[src/rtl/psconverter.sv]
// Purpose : parallel-to-serial converter with a one-word holding buffer for back-to-back words.
// Latency : the first bit of a word accepted at edge N is on sout in the cycle after edge N.
// Backpr. : pin_ready drops while the holding register is full, so at most two words are in flight.
//
// Ports:
//   clk         - single clock, all state changes on its rising edge
//   rst         - asynchronous active-low reset
//   pin         - parallel word from the producer (WIDTH bits)
//   pin_valid   - pin holds a word to transfer
//   pin_ready   - a word can be accepted this cycle
//   sout        - serial data bit (MSB or LSB first, selected by MSB_FIRST)
//   sout_valid  - sout carries a valid bit this cycle
//   sout_last   - sout carries the final bit of a word
//   busy        - a word is being shifted or a word is buffered
module psconverter #(
    parameter int WIDTH     = 8,
    parameter int MSB_FIRST = 1
) (
    input  logic             clk,
    input  logic             rst,
    input  logic [WIDTH-1:0] pin,
    input  logic             pin_valid,
    output logic             pin_ready,
    output logic             sout,
    output logic             sout_valid,
    output logic             sout_last,
    output logic             busy
);

    localparam int             CW       = (WIDTH > 1) ? $clog2(WIDTH) : 1;
    localparam logic [CW-1:0]  CNT_LAST = CW'(WIDTH - 1);

    typedef enum logic {
        IDLE  = 1'b0,
        SHIFT = 1'b1
    } state_t;

    state_t           state;
    state_t           state_nxt;
    logic [WIDTH-1:0] shreg;
    logic [WIDTH-1:0] hold;
    logic             hold_full;
    logic [CW-1:0]    cnt;
    logic [WIDTH-1:0] shreg_shifted;
    logic             xfer;
    logic             at_last;

    // A transfer can only happen when not in reset and the hold slot is free.
    assign xfer    = pin_valid & pin_ready;
    assign at_last = (state == SHIFT) && (cnt == CNT_LAST);

    // Move the register one position toward the output end, zero-filling behind.
    assign shreg_shifted = (MSB_FIRST != 0) ? {shreg[WIDTH-2:0], 1'b0}
                                            : {1'b0, shreg[WIDTH-1:1]};

    // State register
    always_ff @(posedge clk or negedge rst) begin
        if (!rst) begin
            state <= IDLE;
        end else begin
            state <= state_nxt;
        end
    end

    // Next-state logic: SHIFT persists across a word boundary whenever another
    // word is ready (buffered or arriving in the last-bit cycle), which is
    // what keeps consecutive words gap-free.
    always_comb begin
        state_nxt = state;
        if (state == IDLE) begin
            if (xfer) begin
                state_nxt = SHIFT;
            end
        end else begin
            if (at_last && !hold_full && !xfer) begin
                state_nxt = IDLE;
            end
        end
    end

    // Output logic. sout is gated by SHIFT so stale shift-register contents
    // never leak onto the serial line while idle.
    always_comb begin
        sout_valid = (state == SHIFT);
        sout_last  = at_last;
        sout       = sout_valid & ((MSB_FIRST != 0) ? shreg[WIDTH-1] : shreg[0]);
        busy       = sout_valid | hold_full;
        pin_ready  = rst & ~hold_full;
    end

    // Datapath: shift register, holding register and bit counter.
    always_ff @(posedge clk or negedge rst) begin
        if (!rst) begin
            shreg     <= '0;
            hold      <= '0;
            hold_full <= 1'b0;
            cnt       <= '0;
        end else begin
            if (state == IDLE) begin
                if (xfer) begin
                    shreg <= pin;
                    cnt   <= '0;
                end
            end else if (!at_last) begin
                shreg <= shreg_shifted;
                cnt   <= cnt + CW'(1);
                // A word arriving mid-shift waits in the holding register.
                if (xfer) begin
                    hold      <= pin;
                    hold_full <= 1'b1;
                end
            end else if (hold_full) begin
                // Buffered word takes priority; pin_ready is low so no
                // transfer can coincide with this reload.
                shreg     <= hold;
                hold_full <= 1'b0;
                cnt       <= '0;
            end else if (xfer) begin
                // Word arriving in the last-bit cycle bypasses the holding register.
                shreg <= pin;
                cnt   <= '0;
            end
        end
    end

endmodule

[config.mk]
export PLATFORM = asap7
export DESIGN_NAME = psconverter
export DESIGN_NICKNAME = d
export VERILOG_FILES = /design/src/rtl/psconverter.sv
export SDC_FILE = /design/constraint.sdc
export NUM_CORES = 1
export LEC_CHECK = 0
export BUFFER_PORTS_ARGS = -buffer_cell BUFx2_ASAP7_75t_R
export CAP_MARGIN = 20
export CORE_UTILIZATION = 60
export CORNER = BC
export DETAILED_ROUTE_END_ITERATION = 12
export PLACE_DENSITY = 0.84
export SYNTH_ARGS = -nofsm -noshare
export SYNTH_HDL_FRONTEND = slang
export SYNTH_SLANG_ARGS = --single-unit
[constraint.sdc]
# times in ps, capacitances in fF
create_clock -name clk -period 500 [get_ports clk]
set_clock_uncertainty 10 [all_clocks]
set_input_delay 50 -clock clk [delete_from_list [all_inputs] [get_ports clk]]
set_output_delay 50 -clock clk [all_outputs]
set_load 10 [all_outputs]
==> summary.txt, run 1 <==
Worst setup path
  – Delay-heaviest family, CP: flip-flops
  – Worst path cell trace: OR3x2, NOR2x1, BUFx2
  – Critical path class: reg2out
  – Setup crit end kind: primary output
  – Worst Path Buf+Inv: 1
  – Crit-path max FO: 5
  – Crit path largest cell delay: about 60 ps
  – Worst Path Arrival: ~180 ps
  – Critical-path top delay cell: DFFASRHQNx1
  – Startpoint types: flip-flop
  – CP Data Required Time: between 400 and 500 ps

CTS
  – # clock sinks: 21
  – Post-CTS Setup Bufs: 0
  – # H-tree levels: 1
  – Bufs on Longest Clock Path: 2
  – Clk root buf: BUFx2
  – Worst-skew pair later-pin latency: 34 ps
  – CTS tree: done
  – CTS Buf Count: 3
  – Hold_buf cts: 0
  – Clock slew seen by the registers of the worst setup and hold paths: around 25 ps
  – Post-CTS sizing: 0

STA
  – Normalized max-slew margin: between 60% and 70%
  – Fin crit period: approximately 240 ps
  – Post-Route Setup TNS: 0 ps
  – Pins Over Slew Limit: 0
  – Worst-Margin Slew: 98.19 ps
  – Unrepaired setup endpoints after global routing: false
  – Fin. Hold Viols: 0
  – Fmax: 4108 MHz
  – Count of final setup violators: 0
  – Period utilization: between 40% and 50%

Pwr
  – Tot Pwr: a little under 80 uW
  – P per Cell Area: slightly above 4000 mW/mm^2
  – Maximum vdd drop: 0.002260 V
  – Lkg Pwr: between 10 and 15 nW

Floorplan
  – Chip width: 7.284 um
  – Initial Util: approximately 62%
  – DIE AREA: roughly 53 um^2
  – Core Area: 26.87 um^2
  – Chip height: about 7.3 um
  – Num rows: 19
  – IO Pins: 16

Placement
  – I/O Buffers: 15
  – Placed Instance Area: about 19 um^2
  – Post-DP HPWL: approximately 210 um
  – GPL Wtd Cong: between 0.4 and 0.5

Route
  – 1st-iter DRT viols: 52
  – Vias: between 1k and 1.5k
  – DR WL/cell: around 1.5 um
  – M2 WL: ~91 um
  – DRT Pass-1 Iters: 2
  – Post-route antenna net violation count: 0
  – WL M3: 137 um
  – Routed vias/inst: 6.083
  – Final WL: ~270 um
  – # DRC: 0
  – DR top layer: M5
  – M4 wire length: 36 um

Yosys
  – Area of the mapped netlist: 16.75 um^2
  – Syn. warnings: 1
  – Seq/Total Area, Yosys: a little under half
  – Register bit total from synthesis: 21
  – Syn Area/Cell: ~0.15 um^2
  – Unique masters post-synth: 25
  – Post-Synthesis Cells: between 100 and 150
  – Synth top area share: between 40% and 50%
  – Top cells by area, synth: DFFASRHQNx1 48%, AO21x1 7.3%, NOR2x1 7.3%
  – Area leader, netlist: DFFASRHQNx1

GRT
  – Total track usage: about 6.8%
  – Global-route wire length before repair: about 440 um
  – Vias in the first global route: around 1000
  – Total grt overflow: 0
  – Largest net degree at the start of global routing: 25

Cells and area
  – Fillers: ~130
  – Multi-input logic area: approximately 7 um^2
  – # diodes: 0
  – Nets: roughly 160
  – Area Overhead vs Synth: 13.41%
  – Core Util, Final: between 70% and 80%
  – Reg area: 7.961 um^2
  – Fraction of layout cells with a size suffix above 1: 30.77%
  – Finished Cell Area: approximately 19 um^2

Status
  – Status: completed

Flow run
  – Max_cap viols: 0

Hold path
  – Hold Path Class: in2async
## layout by cell type, fill, tap and decap left out, types with 2 or more instances in the layout
cell | netlist | routed
OR3x2 | 2 | 2
AO21x2 | 2 | 2
DFFASRHQNx1 | 21 | 21
NOR2x1 | 14 | 14
INVx1 | 17 | 17
AOI21x1 | 2 | 2
OA222x2 | 7 | 7
AND2x2 | 7 | 7
OA21x2 | 4 | 4
NAND2x1 | 4 | 4
BUFx2 | 1 | 19
OAI21x1 | 2 | 2
TIEHIx1 | 1 | 21
AO21x1 | 14 | 14
## sequential cells by signal, summed over array words and instances, names as in the netlist
register / cells
hold_full: 1
shreg: 8
sout_valid: 1
cnt: 3
hold: 8
## report_power, final
part | leakage, nW | total [mW] | switching, mW | internal (mW)
Sequential | 2.43 | 0.0442 | 0 | 0.0442
Combinational | 7.72 | 0.00524 | 0.00386 | 0.00138
Clock | 0.174 | 0.0292 | 0.0185 | 0.0107
Total | 10.3 | 0.0787 | 0.0224 | 0.0563
## layer usage
| layer | vias up | track usage [%] |
|---|---|---|
| M1 | 411 | - |
| M2 | 589 | 15.40 |
| M3 | 90 | 13.38 |
| M4 | 11 | 2.518 |
| M5 | 0 | 2.243 |
| M6 | 0 | 0 |
| M7 | - | 0 |
## stage by stage
step / hold slack (ps) / setup WS (ps) / std cells
2_1_floorplan: 23.10 / 316.4 / 132
5_1_grt: 11.37 / 251.7 / 181
3_3_place_gp: 30.20 / 261.3 / 177
3_5_place_dp: 29.76 / 259.2 / 177
6_report: 9.700 / 256.6 / 181
4_1_cts: 13.67 / 257.6 / 181
## path summary, 6_finish.rpt
check,start,end,slack (ps),cells after the start
min reg2reg,hold[0],shreg[0],33,1
min in group clk,pin[3],hold[3],18,2
min,rst,shreg[7],10,1
max reg2reg,hold_full,hold[0],287,4
max,cnt[0],sout_last,257,3
max in group asynchronous,rst,cnt[1],449,1
## Yosys cell counts
cell type / count
INVx3: 1
BUFx4f: 1
AND3x1: 1
BUFx2: 1
OAI21x1: 2
AO21x2: 2
OR2x6: 1
AO21x1: 14
OR3x2: 2
NOR2x1: 14
NAND2x1: 4
BUFx12f: 1
AO32x1: 1
OA21x2: 4
BUFx3: 1
TIEHIx1: 1
AND3x4: 1
AOI21x1: 2
AND2x2: 7
OAI22x1: 1
BUFx6f: 4
OA222x2: 7
NAND3x1: 1
DFFASRHQNx1: 21
INVx1: 17
## final cells by class
cell class              count  area share [%]
clock buffers               4           1.535
inverters                  18           4.298
multi-input cells          64           35.84
flip-flops and latches     21           41.90
well taps                  38           5.833
tie cells                  21           4.835
repair buffers             15           5.756
## cells by family after synthesis
logic type             Yosys count  share of synthesized area (%)
other                            1                         0.2611
AND/OR/NAND/NOR                 31                          18.02
buffers and inverters           26                          11.58
AO/OA/AOI/OAI                   33                          22.63
flip-flops                      21                          47.52
(Power assumes the default switching activity.)
==> run 2: changes to the inputs <==
Settings changed: CORE_UTILIZATION 60 to 51, PLACE_DENSITY 0.84 to 0.77.
Clock period 500 ps to 220 ps, I/O delays scaled along.
==> run 2 against run 1 <==
- utilization fell by 2.7 points
- cell count rose by 13%
- via count rose by 4.1%
- sequential cell count did not move
- worst setup slack got worse by 240 ps
- cell area rose by 9.5%
- critical path type unchanged
- critical endpoint unchanged
- largest cell class unchanged
==> summary.txt, run 2 (same netlist as run 1, synthesis figures left out) <==
STA
  – Unrepaired setup endpoints after global routing: false
  – Period utilization: between 90% and 100%
  – Count of final setup violators: 0
  – Worst-Margin Slew: around 77 ps
  – Fin. Hold Viols: 0
  – Post-Route Setup TNS: 0 ps
  – Fin crit period: 205.0 ps
  – WHS: 1.384 ps
  – Normalized max-slew margin: 75.82%
  – Fmax: between 4000 and 5000 MHz
  – Pins Over Slew Limit: 0

Cells and area
  – Reg area: around 8 um^2
  – Largest registers: hold (8), shreg (8), cnt (3)
  – Fillers: around 170
  – Commonest non-fill, non-tap cell in the layout: BUFx2
  – Most frequent cells in the layout: 35 x BUFx2, 21 x DFFASRHQNx1, 21 x TIEHIx1
  – # diodes: 0
  – Multi-input logic area: slightly below 7 um^2
  – Final std cells w/o fill: 204
  – Fraction of layout cells with a size suffix above 1: between 30% and 40%
  – Nets: 176
  – Area Overhead vs Synth: 24.20%

Worst setup path
  – Critical path class: reg2out
  – Worst Path Arrival: about 170 ps
  – R2r worst-path depth: 5
  – FF-to-FF End: hold[3]
  – Setup crit end kind: primary output
  – FF-to-FF setup slack: approximately 23 ps
  – Startpoint types: flip-flop
  – CP Data Required Time: ~190 ps
  – R2r startpoint: hold_full
  – Crit-path max FO: 5

GRT
  – Global-route wire length before repair: about 470 um
  – M4 usage: 1.822%
  – Vias in the first global route: between 1k and 1.5k
  – Largest net degree at the start of global routing: 18
  – Total grt overflow: 0
  – Grt peak-use layer: M2
  – Grt M3 use: between 10% and 20%
  – M2 usage: 13.68%
  – Total track usage: 6.158%

Route
  – Post-route antenna net violation count: 0
  – # DRC: 0
  – DRT Pass-1 Iters: 2
  – Routed vias/inst: ~5.6
  – DR WL/cell: 1.382 um
  – Vias: roughly 1.1k
  – Final WL: between 200 and 300 um
  – 1st-iter DRT viols: 58

CTS
  – CTS Buf Count: 3
  – Clock slew seen by the registers of the worst setup and hold paths: approximately 28 ps
  – # H-tree levels: 1
  – Worst-skew pair later-pin latency: 35 ps
  – Post-CTS sizing: 0
  – Clk root buf: BUFx2
  – # clock sinks: 21
  – Hold_buf cts: 15
  – CTS tree: done
  – Bufs on Longest Clock Path: 2
  – Post-CTS Setup Bufs: 0

Pwr
  – P per Cell Area: just over 10000 mW/mm^2
  – Lkg Pwr: approximately 12 nW
  – Maximum vdd drop: slightly below 0.007 V

Floorplan
  – DIE AREA: between 50 and 60 um^2
  – Initial Util: between 50% and 60%
  – Num rows: 20
  – IO Pins: 16
  – Chip height: 7.731 um
  – Core Area: roughly 31 um^2
  – Chip width: just under 8 um

Placement
  – Post-DP HPWL: between 200 and 250 um
  – GPL Wtd Cong: roughly 0.46
  – I/O Buffers: 15
  – Placed cells: 183

Hold path
  – Hold endpoint: hold[5]
  – Critical hold path startpoint: pin[5]
  – Hold Path Class: in2reg
  – Hold depth: 3

Flow run
  – Max_cap viols: 0

Status
  – Status: completed
-- run 2: cell count changes in the layout (fill, tap and decap cells not counted) --
cell,previous run,this run
BUFx12,0,1
BUFx2,19,35
BUFx3,0,4
-- run 2: per-layer routing --
metal | up-vias | wire [um]
M1 | 453 | -
M2 | 623 | 106
M3 | 59 | 138
M4 | 11 | 27
M5 | 0 | 9
M6 | 0 | 0
M7 | - | 0
-- run 2: critical path, stage by stage (launching register included) --
cell and delay, ps:
DFFASRHQNx1 55, OR3x2 35, NOR2x1 16, BUFx2 29
-- run 2: worst max-delay path by stage --
stage / from / end / slack, ps / cells past startpoint
after floorplan: cnt[0] / hold[5] / 46 / 7
after global placement: hold_full / hold[0] / 34 / 5
after detailed placement: hold_full / hold[7] / 31 / 5
after CTS: cnt[2] / sout_last / 15 / 3
after global routing: cnt[2] / sout_last / 8 / 3
final: cnt[2] / sout_last / 15 / 3
-- run 2: through the flow --
stage                     worst slack [ps]  power (mW)  area [um^2]  util [%]
after CTS                            14.74      0.2144        20.66     67.48
final                                15.05      0.2146        20.81     67.95
after global placement               34.10      0.1160        19.11     62.43
after floorplan                      45.94      0.1071        17.63         -
after detailed placement             31.09      0.1160        19.11     62.43
after global routing                 8.425      0.2210        20.81     67.95
-- run 2: power by group --
part / total (mW) / switching [mW] / internal (mW)
sequential: 0.100 / 0 / 0.100
clock: 0.0954 / 0.0460 / 0.0494
combinational: 0.0189 / 0.0103 / 0.00857
-- run 2: area by class of cell --
cell class / instances / area share [%]
timing repair buffer: 36 / 12.89
clock buffer: 4 / 2.172
multi-input combinational: 64 / 32.73
tap: 40 / 5.606
tie: 21 / 4.415
inverter: 18 / 3.924
sequential: 21 / 38.26
==> run 3: changes to the inputs <==
Settings changed: SLEW_MARGIN set to 10.
Clock period 220 ps to 175 ps, I/O delays scaled along.
==> run 3 against run 2 <==
- the flow now finishes with violations (negative setup slack)
- routed wire length up 24%
- critical path depth grew 3
- cell area increased by 12%
- largest power group unchanged
- via count rose by 13%
- sequential cell count did not move
- global-route usage up 0.65 points
- clock power rose by 27%
- die area stayed put
- combinational power increased by 38%
- critical path type is now reg2reg
==> summary.txt, run 3 (same netlist as run 1, synthesis figures left out) <==
Status
  – Status: complete, but fails checks
  – Failing checks: negative setup slack

Route
  – # DRC: 0
  – Vias: around 1.3k
  – 1st-iter DRT viols: 19
  – DR top layer: M5
  – DR WL/cell: 1.570 um
  – Routed vias/inst: between 5 and 6
  – WL M3: 179 um
  – M4 wire length: around 40 um
  – DRT Pass-1 Iters: 4
  – M2 WL: 121 um
  – Final WL: between 300 and 400 um
  – Post-route antenna net violation count: 0

Worst setup path
  – Startpoint types: flip-flop
  – CP most frequent cell: AND3x4
  – Critical path class: reg2reg
  – Setup crit end kind: flip-flop
  – CP Data Required Time: roughly 190 ps
  – Worst path cell trace: BUFx3, AND3x4, AND3x4, BUFx12f, NOR2x1, AO21x2
  – Crit path largest cell delay: around 50 ps
  – Critical-path top delay cell: DFFASRHQNx1
  – Crit-path max FO: 8
  – Delay-heaviest family, CP: simple AND/OR/NAND/NOR gates
  – Worst Path Buf+Inv: 2
  – Worst Path Arrival: approximately 190 ps

CTS
  – Bufs on Longest Clock Path: 2
  – Clock slew seen by the registers of the worst setup and hold paths: roughly 27 ps
  – # clock sinks: 21
  – CTS Buf Count: 3
  – CTS tree: done
  – # H-tree levels: 1
  – Clk root buf: BUFx2
  – Worst-skew pair later-pin latency: ~35 ps

Pwr
  – P per Cell Area: roughly 12000 mW/mm^2
  – Lkg Pwr: 14.87 nW
  – Maximum vdd drop: around 0.0085 V

Placement
  – GPL Wtd Cong: approximately 0.46
  – I/O Buffers: 15
  – Post-DP HPWL: roughly 210 um
  – Placed cells: around 190

Floorplan
  – Num rows: 20
  – Chip height: 7.731 um
  – IO Pins: 16
  – Initial Util: a little over half
  – DIE AREA: 59.77 um^2
  – Chip width: just under 8 um
  – Core Area: a little over 30 um^2

STA
  – Fin. Hold Viols: 0
  – Pins Over Slew Limit: 0
  – Unrepaired setup endpoints after global routing: true
  – Fmax: about 5700 MHz
  – Period utilization: 100.4%
  – Post-Route Setup TNS: -1.001 ps
  – Normalized max-slew margin: 86.61%
  – Fin crit period: about 180 ps
  – Worst-Margin Slew: 42.84 ps
  – Post-route setup slack: -0.7325 ps
  – Count of final setup violators: 3

Cells and area
  – Largest registers: hold (8), shreg (8), cnt (3)
  – Commonest non-fill, non-tap cell in the layout: BUFx2
  – Nets: approximately 200
  – Area Overhead vs Synth: 38.82%
  – Most frequent cells in the layout: 33 x BUFx2, 21 x DFFASRHQNx1, 21 x TIEHIx1
  – Fraction of layout cells with a size suffix above 1: about half
  – # diodes: 0
  – Final std cells w/o fill: around 220

GRT
  – Largest net degree at the start of global routing: 17
  – Total grt overflow: 0
  – Global-route wire length before repair: between 500 and 600 um
  – Vias in the first global route: roughly 1.2k
  – Total track usage: slightly below 7%

Flow run
  – Max_cap viols: 0

Hold path
  – Hold Path Class: in2reg
run 3: changes by cell type in the layout (fill, tap and decap cells not counted), sizes merged:
cell	previous run	this run
BUF	40	58
AND3	2	3
run 3: layer usage:
metal | GRT usage [%] | up-vias
M1 | - | 492
M2 | 14.58 | 683
M3 | 14.27 | 111
M5 | 2.432 | 0
M4 | 1.892 | 11
M6 | 0 | 0
M7 | 0 | -
run 3: area by class of cell:
class	instances	area (um^2)
inverters	18	0.8165
fillers	141	7.363
multi-input cells	65	7.275
repair buffers	54	4.666
flip-flops and latches	21	7.961
tie cells	21	0.9185
well taps	40	1.166
clock buffers	4	0.4520
run 3: path summary, 6_finish.rpt:
check                          start        end  slack, ps  depth (start not counted)
max in group asynchronous        rst    hold[4]        127                          4
hold / removal                pin[0]   shreg[0]          6                          5
hold reg to reg              hold[0]   shreg[0]         32                          1
setup / recovery           hold_full    hold[6]       -0.7                          6
min in group asynchronous        rst  hold_full          7                          4
setup reg to reg           hold_full    hold[6]       -0.7                          6
run 3: report_power, final:
part / total, mW / internal (mW) / switching [mW]
clock network: 0.121 / 0.0621 / 0.0586
registers: 0.126 / 0.126 / 0
logic: 0.0261 / 0.0117 / 0.0143
total: 0.273 / 0.200 / 0.0729
run 3: stage by stage:
step	util, %	hold slack [ps]	area [um^2]	power [mW]	setup slack, ps
after global placement	63.76	23.85	19.52	0.1465	13.10
after CTS	71.33	3.006	21.84	0.2719	-0.5738
after floorplan	-	-9.404	17.63	0.1347	0.9407
final	75.95	6.394	23.26	0.2729	-0.7325
after detailed placement	63.76	24.04	19.52	0.1466	10.29
after global routing	75.95	5.944	23.26	0.2790	-3.745
run 3: what timing repair did:
action | 4_1_cts | 5_1_grt
hold endpoints to repair | 30 | 0
setup buffers | 4 | 8
pin swaps | 2 | 0
gates resized for setup | 5 | 7
cloned | 0 | 2
hold buffers | 18 | 0
endpoints found under the setup margin | 4 | 18
run 3: worst register-to-register path, stage by stage (launching register included):
cell and delay [ps]:
DFFASRHQNx1 50, BUFx3 19, AND3x4 23, AND3x4 24
BUFx12f 16, NOR2x1 8, AO21x2 13
